===== config.mk =====
export PLATFORM = asap7
export DESIGN_NAME = fetch_unit
export DESIGN_NICKNAME = d
export VERILOG_FILES = /design/src/rtl/mips_pkg.sv /design/src/rtl/if_id_reg.sv /design/src/rtl/fetch_unit.sv
export SDC_FILE = /design/constraint.sdc
export NUM_CORES = 1
export LEC_CHECK = 0
export BUFFER_PORTS_ARGS = -buffer_cell BUFx4_ASAP7_75t_R
export CAP_MARGIN = 40
export CORE_AREA = 1.2 1.2 14.3 14.5
export CORNER = BC
export DETAILED_ROUTE_END_ITERATION = 16
export DIE_AREA = 0 0 15.5 15.7
export PLACE_DENSITY = 0.84
export SLEW_MARGIN = 5
export SYNTH_ARGS = -nofsm -noshare
export SYNTH_HDL_FRONTEND = slang
export SYNTH_SLANG_ARGS = --single-unit

===== constraint.sdc =====
# times in ps, capacitances in fF
create_clock -name clk -period 195 [get_ports clk]
set_input_delay 19.5 -clock clk [delete_from_list [all_inputs] [get_ports clk]]
set_output_delay 19.5 -clock clk [all_outputs]
set_load 5 [all_outputs]

===== src/rtl/mips_pkg.sv =====
// Shared constants and pipeline-register payload types for the MIPS pipeline.
package mips_pkg;

    localparam logic [31:0] RESET_PC = 32'h0000_3000;
    localparam logic [31:0] IM_BASE  = 32'h0000_3000;
    localparam int          IM_WORDS = 4096;

    // Exception code CP0 records when D_exc reaches it.
    localparam logic [4:0]  EXC_ADEL = 5'd4;
    localparam logic [31:0] NOP      = 32'h0;

    typedef struct packed {
        logic [31:0] instr;
        logic [31:0] pc;
        logic        valid;
        logic        exc;
    } if_id_t;

endpackage


===== src/rtl/if_id_reg.sv =====
// Pipeline register between fetch and decode: hold on !en, inject a bubble on request.
import mips_pkg::*;

module if_id_reg #(
    parameter logic [31:0] RST_PC = mips_pkg::RESET_PC
) (
    input  logic        clk,
    input  logic        reset,
    input  logic        en,
    input  logic        bubble,
    input  logic [31:0] bubble_pc,
    input  if_id_t      d,
    output if_id_t      q
);

    always_ff @(posedge clk or negedge reset) begin
        if (!reset) begin
            q.instr <= NOP;
            q.pc    <= RST_PC;
            q.valid <= 1'b0;
            q.exc   <= 1'b0;
        end else if (en) begin
            if (bubble) begin
                // A bubble keeps a PC so later stages can still report a sensible address.
                q.instr <= NOP;
                q.pc    <= bubble_pc;
                q.valid <= 1'b0;
                q.exc   <= 1'b0;
            end else begin
                q <= d;
            end
        end
    end

endmodule


===== src/rtl/fetch_unit.sv =====
// Instruction-fetch stage: PC register, next-PC selection, fetch address check, IF/ID capture.
import mips_pkg::*;

module fetch_unit #(
    parameter logic [31:0] RESET_PC   = mips_pkg::RESET_PC,
    parameter logic [31:0] IM_BASE    = mips_pkg::IM_BASE,
    parameter int          IM_WORDS   = mips_pkg::IM_WORDS,
    parameter int          DELAY_SLOT = 1
) (
    input  logic        clk,
    input  logic        reset,
    output logic [31:0] PC_O,
    input  logic [31:0] IM_O,
    input  logic        stall,
    input  logic        redirect,
    input  logic [31:0] redirect_pc,
    input  logic        exc_redirect,
    input  logic [31:0] exc_pc,
    output logic [31:0] D_instr,
    output logic [31:0] D_pc,
    output logic        D_valid,
    output logic        D_exc
);

    // 33-bit bound so a memory ending at the top of the address space cannot overflow.
    localparam logic [32:0] IM_LAST = {1'b0, IM_BASE} + 33'(4 * IM_WORDS) - 33'd4;

    logic        fetch_err;
    logic [31:0] pc_next;
    logic        reg_en;
    logic        reg_bubble;
    logic [31:0] reg_bubble_pc;
    if_id_t      fetch_word;
    if_id_t      if_id_q;

    assign fetch_err = (PC_O[1:0] != 2'b00) || (PC_O < IM_BASE) || ({1'b0, PC_O} > IM_LAST);

    always_comb begin
        pc_next = PC_O + 32'd4;
        if (exc_redirect) begin
            pc_next = exc_pc;
        end else if (stall) begin
            pc_next = PC_O;
        end else if (redirect) begin
            pc_next = redirect_pc;
        end
    end

    always_ff @(posedge clk or negedge reset) begin
        if (!reset) begin
            PC_O <= RESET_PC;
        end else begin
            PC_O <= pc_next;
        end
    end

    // A stalled redirect is ignored here: the register is disabled and decode reasserts it.
    assign reg_en        = !stall || exc_redirect;
    assign reg_bubble    = exc_redirect || (redirect && (DELAY_SLOT == 0));
    assign reg_bubble_pc = exc_redirect ? exc_pc : PC_O;

    always_comb begin
        fetch_word.instr = fetch_err ? NOP : IM_O;
        fetch_word.pc    = PC_O;
        fetch_word.valid = 1'b1;
        fetch_word.exc   = fetch_err;
    end

    if_id_reg #(
        .RST_PC(RESET_PC)
    ) u_if_id (
        .clk      (clk),
        .reset    (reset),
        .en       (reg_en),
        .bubble   (reg_bubble),
        .bubble_pc(reg_bubble_pc),
        .d        (fetch_word),
        .q        (if_id_q)
    );

    assign D_instr = if_id_q.instr;
    assign D_pc    = if_id_q.pc;
    assign D_valid = if_id_q.valid;
    assign D_exc   = if_id_q.exc;

endmodule


==> key figures, run 1 <==
Die
  – Row cnt: 48
  – Core ar.: about 170 µm²
  – Die outline width: 15.5 µm
  – # IOs: 199
  – Initial cell density of the core: 0.474
  – Die area: 243 µm²
  – Die Ht: 15.7 µm

STA
  – Worst setup margin: -16.2 ps
  – RSZ-0062 raised after global routing: true
  – Clock period minus worst slack: 211 ps
  – Setup violations, final: 54
  – Setup Skew: 4.33 ps
  – Hold WS: ~2.1 ps
  – Slew margin rel.: 0.715
  – Pins Over Slew Limit: 0
  – Least-Margin Pin Slew: 91.0 ps
  – Period Utilization, post-route: 1.08
  – Hold Fails Final Rpt: 0
  – Setup TNS: -617 ps
  – Fmax achieved: ~4700 MHz

Clocking
  – Clk root buf: BUFx4
  – CTS clk-pin slew, worst paths: 25 ps
  – CTS H-tree depth: 3
  – # clock sinks: 98
  – TritonCTS clock tree: built
  – Worst skew pair latency: about 51 ps
  – Number of CTS-inserted buffers: 9
  – Max Root-Sink Buffers: 2

Synth
  – Syn Inst Count: 570
  – Asr flop ratio synth: 1.00
  – Post-synthesis sequential area ratio: 0.464
  – Post-synth top cells: INVx1 (103), DFFASRHQNx1 (98), AO21x1 (63)
  – Most frequent cell after synthesis: INVx1
  – Post-Syn Area: 80.0 µm²
  – Primary FF master, synth: DFFASRHQNx1
  – Largest area contributor in the netlist: DFFASRHQNx1
  – Area contributors post-synth: DFFASRHQNx1 (46%), OA211x2 (7.0%), AO21x1 (6.9%), INVx1 (5.6%), AO32x1 (4.8%)
  – Synthesized flop and latch total: 98
  – Synth top area share: 0.464
  – Ys Warns: 1
  – Syn Area/Cell: 0.140 µm²
  – Post-synthesis cell type count: 34

Route
  – Initial DRT Pass Iterations: 4
  – # DRC: 0
  – DRT Wirelength: 2490 µm
  – Detailed-route via count: 8010
  – DRT M2 WL: 832 µm
  – DR WL M3: 1200 µm
  – Routed vias/inst: 6.96
  – Routed Antenna Nets: 0
  – Routed len/inst: roughly 2.2 µm
  – Wire length on M4: 352 µm
  – DR iter-0 viols: 250

Setup path
  – Worst Path Required: 232 ps
  – CP Data Arrival Time: about 250 ps
  – Crit Path Category: register to register
  – Top Family by Delay on Critical Path: simple AND/OR/NAND/NOR gates
  – Critical path peak fanout: 12
  – CP peak stage delay: 50 ps
  – Critical Path End Type: register
  – CP most frequent cell: BUFx6f
  – Slowest CP cell: DFFASRHQNx1
  – Crit-path cells: BUFx6f -> AND4x1 -> AND5x1 -> AND4x2 -> BUFx6f -> AO32x1
  – Startpoint Class: register
  – WP buf/inv: 2

Run status
  – Failing checks: setup timing
  – Status: finished, violations left

GRT
  – Largest net degree at the start of global routing: 48
  – Total Routing Usage GR: 0.121
  – GRT overflow: 0
  – First-pass GRT wire length: 3820 µm
  – Vias in the first global route: about 7300

Pwr
  – Clock group share of total power: 0.246
  – Combinational fraction of design power: 0.399
  – Maximum VDD drop: 5.03 mV
  – Reg power frac: 0.356
  – Net switching power: 0.686 mW
  – Sw Ratio: 0.380
  – Internal power: 1.12 mW
  – P_leak: 66.2 nW
  – Pwr per Cell Area: 14600 nW/µm²

Finish
  – Total inserted antenna cells: 0
  – Layout cell share with drive strength beyond 1: 0.507
  – Fin area: 124 µm²
  – Fin nets: around 1200
  – Fin util: 0.735
  – Area Growth Syn to Fin: 54.9%

Placement
  – Routability cong.: 0.588
  – Port buffer count: 198
  – Place WS: -19.4 ps
  – Placed Area: 109 µm²
  – Post-DP HPWL: 1640 µm

Job
  – Max Cap Viol: 0

Hold path
  – Hold crit path type: primary input to register
worst paths after layout:
path | to | cells past startpoint | slack [ps] | startpoint
worst max register to register | u_if_id.q[43]$_DFFE_PN0P_ | 6 | -16 | PC_O[21]$_DFFE_PN0P_
worst min register to register | u_if_id.q[50]$_DFFE_PN0P_ | 2 | 47 | u_if_id.q[50]$_DFFE_PN0P_
min in group asynchronous | PC_O[31]$_DFFE_PN0P_ | 4 | 15 | reset
worst min-delay path | PC_O[1]$_DFFE_PN0P_ | 3 | 2 | exc_redirect
worst max-delay path | u_if_id.q[43]$_DFFE_PN0P_ | 6 | -16 | PC_O[21]$_DFFE_PN0P_
max in group asynchronous | u_if_id.q[5]$_DFFE_PN0P_ | 5 | 119 | reset
cell families after synthesis:
kind of cell | synth area share
compound gates | 0.280
xor+xnor | 0.0268
buf+inv | 0.0990
flops | 0.464
other cells | 0.000547
simple gates | 0.129
sequential cells by signal, summed over array words and instances (netlist names):
name       flops
PC_O          32
u_if_id.q     66
stage by stage:
| step | cells | power (mW) |
|---|---|---|
| 2_1_floorplan | 667 | 1.03 |
| 5_1_grt | 1151 | 1.85 |
| 4_1_cts | 1141 | 1.79 |
| 3_3_place_gp | 976 | 1.29 |
| 3_5_place_dp | 976 | 1.29 |
| 6_report | 1151 | 1.80 |
cell type report:
type | instances | area, µm²
tie cells | 98 | 4.29
fillers | 763 | 44.8
clock buffers | 9 | 0.919
repair buffers | 417 | 38.1
clock inverters | 7 | 1.15
well taps | 96 | 2.80
multi-input cells | 323 | 35.0
flip-flops and latches | 98 | 37.1
inverters | 103 | 4.53
placed cells by master, fill, tap and decap left out, types with 15 or more instances in the layout:
| master | netlist | final |
|---|---|---|
| TIEHIx1 | 1 | 98 |
| NAND2x1 | 38 | 38 |
| BUFx6f | 1 | 15 |
| OR3x1 | 20 | 18 |
| AO21x1 | 63 | 63 |
| OA211x2 | 48 | 48 |
| DFFASRHQNx1 | 98 | 98 |
| INVx1 | 103 | 101 |
| BUFx3 | 1 | 57 |
| BUFx2 | 42 | 148 |
| AO32x1 | 33 | 33 |
| BUFx4 | 0 | 206 |
power by group through the flow:
stage / Clock, mW / Combinational, mW / Sequential (mW)
floorplan: 0 / 0.366 / 0.665
global placement: 0 / 0.631 / 0.657
detailed placement: 0 / 0.633 / 0.657
CTS: 0.444 / 0.703 / 0.641
global route: 0.463 / 0.742 / 0.645
finish: 0.443 / 0.719 / 0.642
per-layer routing:
metal  track usage  part of all wire  vias up
M7               0                 0        -
M1               -                 -     2876
M5          0.0399             0.043        0
M6               0                 0        0
M2           0.269              0.33     4239
M3           0.244              0.48      792
M4          0.0390              0.14      103
worst register-to-register path: stages, from the launching register on:
cell and delay, ps:
DFFASRHQNx1 50, BUFx6f 17, AND4x1 22, AND5x1 31, AND4x2 37, BUFx6f 21
AO32x1 21
what timing repair did:
item,4_1_cts,5_1_grt
endpoints found under the setup margin,58,59
pin swaps,18,15
gates resized for setup,13,7
setup buffers,8,2
endpoints found under the hold margin,138,8
hold buffers,140,8
cloned,2,0
Note: power is estimated with default switching activity, not from simulation.
==> run 2, diff against run 1 <==
Settings changed: PLACE_DENSITY 0.84 to 0.78.
==> run 2 against run 1 <==
  * The run still ends with setup timing unresolved
  * Clock-buffer cell count increased by 3
  * Via count fell by 1.1%
  * Clock skew down 0.50 ps
  * Global-route usage rose by 0.097 points
  * Critical endpoint is now PC_O[9]$_DFFE_PN0P_
  * Highest routed layer unchanged
==> key figures, run 2 (same netlist as run 1, synthesis figures left out) <==
Run status
  – Status: finished, violations left (unchanged)
  – Failing checks: setup timing (unchanged)

Pwr
  – Net switching power: 0.654 mW (was 0.686 mW)
  – Maximum VDD drop: 4.64 mV (was 5.03 mV)
  – Reg power frac: 0.350 (was 0.356)
  – Pwr per Cell Area: 14800 nW/µm² (was 14600 nW/µm²)
  – Clock group share of total power: 0.259 (was 0.246)
  – Internal power: 1.18 mW (was 1.12 mW)
  – Sw Ratio: 0.357 (was 0.380)
  – Combinational fraction of design power: 0.392 (was 0.399)
  – P_leak: 66.0 nW (was 66.2 nW)

Clocking
  – Number of CTS-inserted buffers: 9 (unchanged)
  – Max Root-Sink Buffers: 2 (unchanged)
  – Clk root buf: BUFx4 (unchanged)
  – TritonCTS clock tree: built (unchanged)
  – # clock sinks: 98 (unchanged)
  – CTS clk-pin slew, worst paths: 23 ps (was 25 ps)
  – CTS H-tree depth: 3 (unchanged)
  – Worst skew pair latency: 50 ps (was 51 ps)

Setup path
  – Crit Path Category: register to register (unchanged)
  – Critical Path End Type: register (unchanged)
  – Stages on worst setup path: 6 (unchanged)
  – Slowest CP cell: OR5x2 (was DFFASRHQNx1)
  – Crit-path cells: OR5x2 -> BUFx6f -> OR3x4 -> XNOR2x2 -> AO21x1 -> AO222x2 (was BUFx6f -> AND4x1 -> AND5x1 -> AND4x2 -> BUFx6f -> AO32x1)
  – R2R Path End: PC_O[9]$_DFFE_PN0P_ (was u_if_id.q[43]$_DFFE_PN0P_)
  – Reg-to-Reg Start: PC_O[5]$_DFFE_PN0P_ (was PC_O[21]$_DFFE_PN0P_)
  – Startpoint Class: register (unchanged)
  – R2R setup slack: -19 ps (was -16 ps)
  – CP Data Arrival Time: 260 ps (was 249 ps)
  – Worst Path Required: 241 ps (was 232 ps)
  – Critical path peak fanout: 6 (was 12)
  – CP peak stage delay: 50 ps (about the same)
  – Top Family by Delay on Critical Path: simple AND/OR/NAND/NOR gates (unchanged)
  – WP buf/inv: 1 (was 2)
  – Reg2Reg Depth: 6 (unchanged)

Finish
  – Total inserted antenna cells: 0 (unchanged)
  – Fin area: 123 µm² (was 124 µm²)
  – Most common cell after layout, fill and taps aside: BUFx4 (unchanged)
  – Largest regs: u_if_id.q x66, PC_O x32 (unchanged)
  – Post-route insts no fill: 1144 (was 1151)
  – Most frequent cells in the layout: BUFx4 (205), BUFx2 (142), INVx1 (100), DFFASRHQNx1 (98), TIEHIx1 (98) (was BUFx4 (206), BUFx2 (148), INVx1 (101), DFFASRHQNx1 (98), TIEHIx1 (98))
  – Layout cell share with drive strength beyond 1: 0.506 (was 0.507)
  – Fin nets: 1144 (was 1151)
  – Top reg by flops: u_if_id.q (unchanged)
  – Area Growth Syn to Fin: 54.3% (was 54.9%)
  – Max reg flops: 66 (unchanged)

Die
  – Die area: 243 µm² (unchanged)
  – Row cnt: 48 (unchanged)
  – Core ar.: 169 µm² (unchanged)
  – Die Ht: 15.7 µm (unchanged)
  – # IOs: 199 (unchanged)
  – Initial cell density of the core: 0.474 (unchanged)
  – Die outline width: 15.5 µm (unchanged)

Route
  – DR iter-0 viols: 269 (was 250)
  – Initial DRT Pass Iterations: 4 (unchanged)
  – Wire length on M4: 305 µm (was 352 µm)
  – # DRC: 0 (unchanged)
  – Max Used Layer: M5 (unchanged)
  – Routed vias/inst: 6.92 (was 6.96)
  – Detailed-route via count: 7918 (was 8010)
  – Routed len/inst: 2.15 µm (was 2.17 µm)
  – DRT Wirelength: 2460 µm (was 2490 µm)
  – DR WL M3: 1200 µm (about the same)
  – Routed Antenna Nets: 0 (unchanged)
  – DRT M2 WL: 854 µm (was 832 µm)

GRT
  – Largest net degree at the start of global routing: 48 (unchanged)
  – Total Routing Usage GR: 0.122 (was 0.121)
  – Vias in the first global route: 7528 (was 7336)
  – GRT overflow: 0 (unchanged)
  – First-pass GRT wire length: 3860 µm (was 3820 µm)

Hold path
  – Min-delay src: exc_pc[3] (was exc_redirect)
  – Hold Path End: PC_O[3]$_DFFE_PN0P_ (was PC_O[1]$_DFFE_PN0P_)
  – Hold crit path type: primary input to register (unchanged)
  – Min-Delay Path Depth: 3 (unchanged)

STA
  – Clock period minus worst slack: 214 ps (was 211 ps)
  – Setup Skew: 3.84 ps (was 4.33 ps)
  – Hold Fails Final Rpt: 0 (unchanged)
  – Slew margin rel.: 0.634 (was 0.715)
  – Least-Margin Pin Slew: 117 ps (was 91.0 ps)
  – Pins Over Slew Limit: 0 (unchanged)
  – Worst setup margin: -19.0 ps (was -16.2 ps)
  – Setup violations, final: 50 (was 54)
  – Period Utilization, post-route: 1.10 (was 1.08)
  – RSZ-0062 raised after global routing: true (unchanged)
  – Fmax achieved: 4670 MHz (was 4740 MHz)

Placement
  – Inst Count DP: 977 (was 976)
  – Placed Area: 110 µm² (was 109 µm²)
  – Post-DP HPWL: 1680 µm (was 1640 µm)
  – Routability cong.: 0.584 (was 0.588)
  – Port buffer count: 198 (unchanged)

Job
  – Max Cap Viol: 0 (unchanged)
run 2: layout make-up:
cell class | count | area [µm²]
inverters | 103 | 4.55
flip-flops and latches | 98 | 37.1
fillers | 794 | 45.2
clock buffers | 12 | 1.46
tie cells | 98 | 4.29
well taps | 96 | 2.80
clock inverters | 4 | 0.583
repair buffers | 410 | 37.6
multi-input cells | 323 | 35.1
run 2: worst max path at each step:
stage                        startpoint              endpoint
finish              PC_O[5]$_DFFE_PN0P_   PC_O[9]$_DFFE_PN0P_
global route        PC_O[5]$_DFFE_PN0P_   PC_O[9]$_DFFE_PN0P_
CTS                 PC_O[6]$_DFFE_PN0P_  PC_O[10]$_DFFE_PN0P_
detailed placement  PC_O[5]$_DFFE_PN0P_   PC_O[8]$_DFFE_PN0P_
global placement    PC_O[6]$_DFFE_PN0P_   PC_O[8]$_DFFE_PN0P_
floorplan           PC_O[2]$_DFFE_PN0P_  PC_O[31]$_DFFE_PN0P_
run 2: power groups by stage:
| stage | clock (mW) | combinational [mW] | sequential [mW] |
|---|---|---|---|
| 6_report | 0.473 | 0.717 | 0.640 |
| 5_1_grt | 0.497 | 0.743 | 0.643 |
| 4_1_cts | 0.474 | 0.705 | 0.639 |
| 3_5_place_dp | 0 | 0.638 | 0.656 |
| 3_3_place_gp | 0 | 0.635 | 0.654 |
| 2_1_floorplan | 0 | 0.366 | 0.665 |
run 2: stage by stage:
| stage | setup WS (ps) | setup TNS [ps] | util | hold slack, ps | power, mW |
|---|---|---|---|---|---|
| 3_3_place_gp | -15.8 | -104 | 0.649 | 38.8 | 1.29 |
| 3_5_place_dp | -17.6 | -133 | 0.649 | 37.3 | 1.29 |
| 2_1_floorplan | -25.6 | -301 | - | -6.29 | 1.03 |
| 6_report | -19.0 | -527 | 0.732 | 1.61 | 1.83 |
| 4_1_cts | -16.7 | -376 | 0.725 | 0.0172 | 1.82 |
| 5_1_grt | -21.3 | -665 | 0.732 | 0.147 | 1.88 |
run 2: routing by layer:
layer  GRT usage  vias to the layer above
M1             -                     2859
M6             0                        0
M7             0                        -
M2         0.278                     4224
M4        0.0289                      103
M5        0.0396                        0
M3         0.249                      732
run 2: timing repair:
item | in CTS | in global routing
gates resized for setup | 10 | 16
pin swaps | 16 | 19
endpoints found under the hold margin | 127 | 7
setup endpoints to repair | 54 | 59
hold buffers | 134 | 7
gates cloned | 2 | 1
setup buffers | 5 | 2
run 2: worst min-delay path, stage by stage:
cell and delay, ps:
BUFx2 10, BUFx4 17, AO221x1 19
==> run 3, diff against run 2 <==
Settings changed: ABC_AREA from default to 1, CORE_AREA 1.2 1.2 14.3 14.5 to 1.2 1.2 14.7 14.9, DIE_AREA 0 0 15.5 15.7 to 0 0 15.9 16.1, PLACE_DENSITY 0.78 to 0.79.
==> run 3 against run 2 <==
  * The run now ends clean
  * Die area grew 5.2%
  * Worst setup slack improved by 24 ps
  * Final cell count is 5.9% higher
  * Sequential share of layout area down 1.6 points
  * Final area is 5.6% higher
  * Non-clock buffer count fell by 15
  * Core utilization down 1.4 points
  * Hold slack better by 1.1 ps
  * Synthesized cell count rose by 12%
  * Routed wire length down 5.9%
  * Clock power barely moved
  * Largest cell class is now multi-input gates
==> key figures, run 3 <==
STA
  – Fmax achieved: 5260 MHz (was 4670 MHz)
  – Pins Over Slew Limit: 0 (unchanged)
  – Least-Margin Pin Slew: 114 ps (was 117 ps)
  – Clock period minus worst slack: 190 ps (was 214 ps)
  – Period Utilization, post-route: 0.975 (was 1.10)
  – Slew margin rel.: 0.645 (was 0.634)
  – Setup Skew: 3.78 ps (was 3.84 ps)
  – Setup violations, final: 0 (was 50)
  – Worst setup margin: 4.91 ps (was -19.0 ps)
  – Hold Fails Final Rpt: 0 (unchanged)

Setup path
  – Crit-path cells: NOR2x1 -> NAND2x1 -> NOR2x2 -> NAND2x2 -> BUFx3 -> OAI21x1 -> AOI21x1 -> OAI21x1 (was OR5x2 -> BUFx6f -> OR3x4 -> XNOR2x2 -> AO21x1 -> AO222x2)
  – Critical Path End Type: register (unchanged)
  – R2R setup slack: 5 ps (was -19 ps)
  – CP most frequent cell: OAI21x1
  – Stages on worst setup path: 8 (was 6)
  – Worst Path Required: 231 ps (was 241 ps)
  – Reg-to-Reg Start: PC_O[9]$_DFFE_PN0P_ (was PC_O[5]$_DFFE_PN0P_)
  – Top Family by Delay on Critical Path: simple AND/OR/NAND/NOR gates (unchanged)
  – Crit Path Category: register to register (unchanged)
  – Reg2Reg Depth: 8 (was 6)
  – WP buf/inv: 1 (unchanged)
  – CP Data Arrival Time: 226 ps (was 260 ps)
  – Slowest CP cell: DFFASRHQNx1 (was OR5x2)
  – Critical path peak fanout: 6 (unchanged)
  – CP peak stage delay: 53 ps (was 50 ps)
  – R2R Path End: PC_O[20]$_DFFE_PN0P_ (was PC_O[9]$_DFFE_PN0P_)
  – Startpoint Class: register (unchanged)

Die
  – Die Ht: 16.1 µm (was 15.7 µm)
  – Die outline width: 15.9 µm (was 15.5 µm)
  – Row cnt: 50 (was 48)
  – # IOs: 199 (unchanged)
  – Core ar.: 182 µm² (was 169 µm²)
  – Initial cell density of the core: 0.484 (was 0.474)
  – Die area: 256 µm² (was 243 µm²)

Finish
  – Total inserted antenna cells: 0 (unchanged)
  – Most common cell after layout, fill and taps aside: BUFx4 (unchanged)
  – Fin nets: 1208 (was 1144)
  – Largest regs: u_if_id.q x66, PC_O x32 (unchanged)
  – Top reg by flops: u_if_id.q (unchanged)
  – Layout cell share with drive strength beyond 1: 0.440 (was 0.506)
  – Fin area: 130 µm² (was 123 µm²)
  – Max reg flops: 66 (unchanged)
  – Area Growth Syn to Fin: 48.6% (was 54.3%)
  – Most frequent cells in the layout: BUFx4 (207), BUFx2 (158), INVx1 (104), DFFASRHQNx1 (98), TIEHIx1 (98) (was BUFx4 (205), BUFx2 (142), INVx1 (100), DFFASRHQNx1 (98), TIEHIx1 (98))
  – Fin util: 0.718 (was 0.732)

Pwr
  – P_leak: 65.3 nW (was 66.0 nW)
  – Maximum VDD drop: 5.09 mV (was 4.64 mV)
  – Pwr per Cell Area: 14100 nW/µm² (was 14800 nW/µm²)

GRT
  – First-pass GRT wire length: 3670 µm (was 3860 µm)
  – Total Routing Usage GR: 0.111 (was 0.122)
  – Largest net degree at the start of global routing: 39 (was 48)
  – GRT overflow: 0 (unchanged)
  – Vias in the first global route: 7468 (was 7528)

Placement
  – Port buffer count: 198 (unchanged)
  – Post-DP HPWL: 1690 µm (was 1680 µm)
  – Placed Area: 116 µm² (was 110 µm²)
  – Place WS: 7.61 ps (was -17.6 ps)
  – Routability cong.: 0.585 (was 0.584)

Synth
  – Synthesized flop and latch total: 98 (unchanged)
  – Syn Area/Cell: 0.138 µm² (was 0.140 µm²)
  – Ys Warns: 1 (unchanged)
  – Primary FF master, synth: DFFASRHQNx1 (unchanged)
  – Post-synthesis cell type count: 29 (was 34)
  – Asr flop ratio synth: 1.00 (unchanged)
  – Syn Inst Count: 637 (was 570)
  – Post-synthesis sequential area ratio: 0.423 (was 0.464)
  – Synth top area share: 0.423 (was 0.464)
  – Post-Syn Area: 87.8 µm² (was 80.0 µm²)
  – Most frequent cell after synthesis: INVx1 (unchanged)
  – Largest area contributor in the netlist: DFFASRHQNx1 (unchanged)
  – Area contributors post-synth: DFFASRHQNx1 (42%), NAND2x1 (7.3%), OAI21x1 (7.2%), AO221x1 (6.1%), OAI22x1 (5.3%) (was DFFASRHQNx1 (46%), OA211x2 (7.0%), AO21x1 (6.9%), INVx1 (5.6%), AO32x1 (4.8%))
  – Post-synth top cells: INVx1 (104), DFFASRHQNx1 (98), NAND2x1 (73) (was INVx1 (103), DFFASRHQNx1 (98), AO21x1 (63))

Hold path
  – Hold crit path type: primary input to register (unchanged)
  – Min-Delay Path Depth: 3 (unchanged)
  – Hold Path End: PC_O[5]$_DFFE_PN0P_ (was PC_O[3]$_DFFE_PN0P_)
  – Min-delay src: redirect_pc[5] (was exc_pc[3])

Clocking
  – Clk root buf: BUFx4 (unchanged)
  – TritonCTS clock tree: built (unchanged)
  – CTS H-tree depth: 3 (unchanged)
  – Max Root-Sink Buffers: 2 (unchanged)
  – Number of CTS-inserted buffers: 9 (unchanged)
  – CTS clk-pin slew, worst paths: 23 ps (about the same)
  – Worst skew pair latency: 50 ps (about the same)
  – # clock sinks: 98 (unchanged)

Route
  – Wire length on M4: 270 µm (was 305 µm)
  – DRT M2 WL: 772 µm (was 854 µm)
  – Routed vias/inst: 6.36 (was 6.92)
  – DRT Wirelength: 2320 µm (was 2460 µm)
  – Routed len/inst: 1.91 µm (was 2.15 µm)
  – Detailed-route via count: 7709 (was 7918)
  – Initial DRT Pass Iterations: 4 (unchanged)
  – Routed Antenna Nets: 0 (unchanged)
  – DR iter-0 viols: 267 (was 269)
  – # DRC: 0 (unchanged)
  – DR WL M3: 1160 µm (was 1200 µm)

Job
  – Max Cap Viol: 0 (unchanged)

Run status
  – Status: complete, no violations (was finished, violations left)
## run 3: changes by cell type after synthesis, moves of 15 or more
cell     before  now
NOR2x1        3   51
OA211x2      48    0
OAI21x1       9   54
AO21x1       63   24
AOI21x1       0   36
NAND2x1      38   73
AO32x1       33    0
AND2x2        4   36
OAI22x1       0   32
AO221x1      13   37
OR3x1        20    0
BUFx2        42   27
## run 3: worst min-delay path: stages
cell and delay [ps]:
BUFx4 15, OA21x2 15, AO221x1 16
## run 3: area by class of cell
class                   count  area, µm²
clock buffers              11       1.33
clock inverters             5      0.729
fillers                   947       51.1
inverters                 111       4.97
multi-input cells         394       43.2
flip-flops and latches     98       37.1
well taps                 100       2.92
tie cells                  98       4.29
repair buffers            395       35.8
## run 3: worst max-delay path by stage
stage | from | end | slack, ps
floorplan | PC_O[13]$_DFFE_PN1P_ | u_if_id.q[34]$_DFFE_PN0P_ | 11
global placement | PC_O[14]$_DFFE_PN0P_ | PC_O[26]$_DFFE_PN0P_ | 10
detailed placement | PC_O[5]$_DFFE_PN0P_ | PC_O[26]$_DFFE_PN0P_ | 8
CTS | PC_O[5]$_DFFE_PN0P_ | PC_O[25]$_DFFE_PN0P_ | 4
global route | PC_O[5]$_DFFE_PN0P_ | PC_O[21]$_DFFE_PN0P_ | -0.4
finish | PC_O[9]$_DFFE_PN0P_ | PC_O[20]$_DFFE_PN0P_ | 5
## run 3: stage by stage
stage          hold slack, ps  power, mW  setup TNS, ps  instances
2_1_floorplan           -6.29       1.06              0        734
3_3_place_gp             34.6       1.30              0       1026
3_5_place_dp             34.5       1.30              0       1026
4_1_cts                 0.330       1.84              0       1198
5_1_grt                  1.10       1.90         -0.546       1212
6_report                 2.69       1.84              0       1212
## run 3: cells by family after synthesis
| kind of cell | count (synthesis) | synth area share |
|---|---|---|
| and+or+nand+nor | 198 | 0.214 |
| AOI/OAI and AO/OA | 193 | 0.270 |
| buffers and inverters | 144 | 0.0865 |
| DFF | 98 | 0.423 |
| xor gates and xnor gates | 3 | 0.00565 |
| other | 1 | 0.000498 |
## run 3: power by group
part	internal [mW]	total (mW)	switching, mW	leakage, nW
Sequential	0.596	0.648	0.0521	10.8
Clock	0.191	0.476	0.285	1.47
Combinational	0.340	0.718	0.378	53.0
## run 3: repair_timing
| action | CTS | global route |
|---|---|---|
| endpoints found under the hold margin | 131 | 2 |
| gates resized for setup | 0 | 2 |
| setup buffers | 0 | 12 |
| hold buffers | 156 | 2 |
| endpoints found under the setup margin | 0 | 14 |
## run 3: per-layer routing
layer | vias up | global-route usage | part of all wire
M7 | - | 0 | 0
M6 | 0 | 0 | 0
M5 | 0 | 0.0381 | 0.050
M4 | 121 | 0.0332 | 0.12
M3 | 546 | 0.228 | 0.50
M2 | 4113 | 0.242 | 0.33
M1 | 2929 | - | -
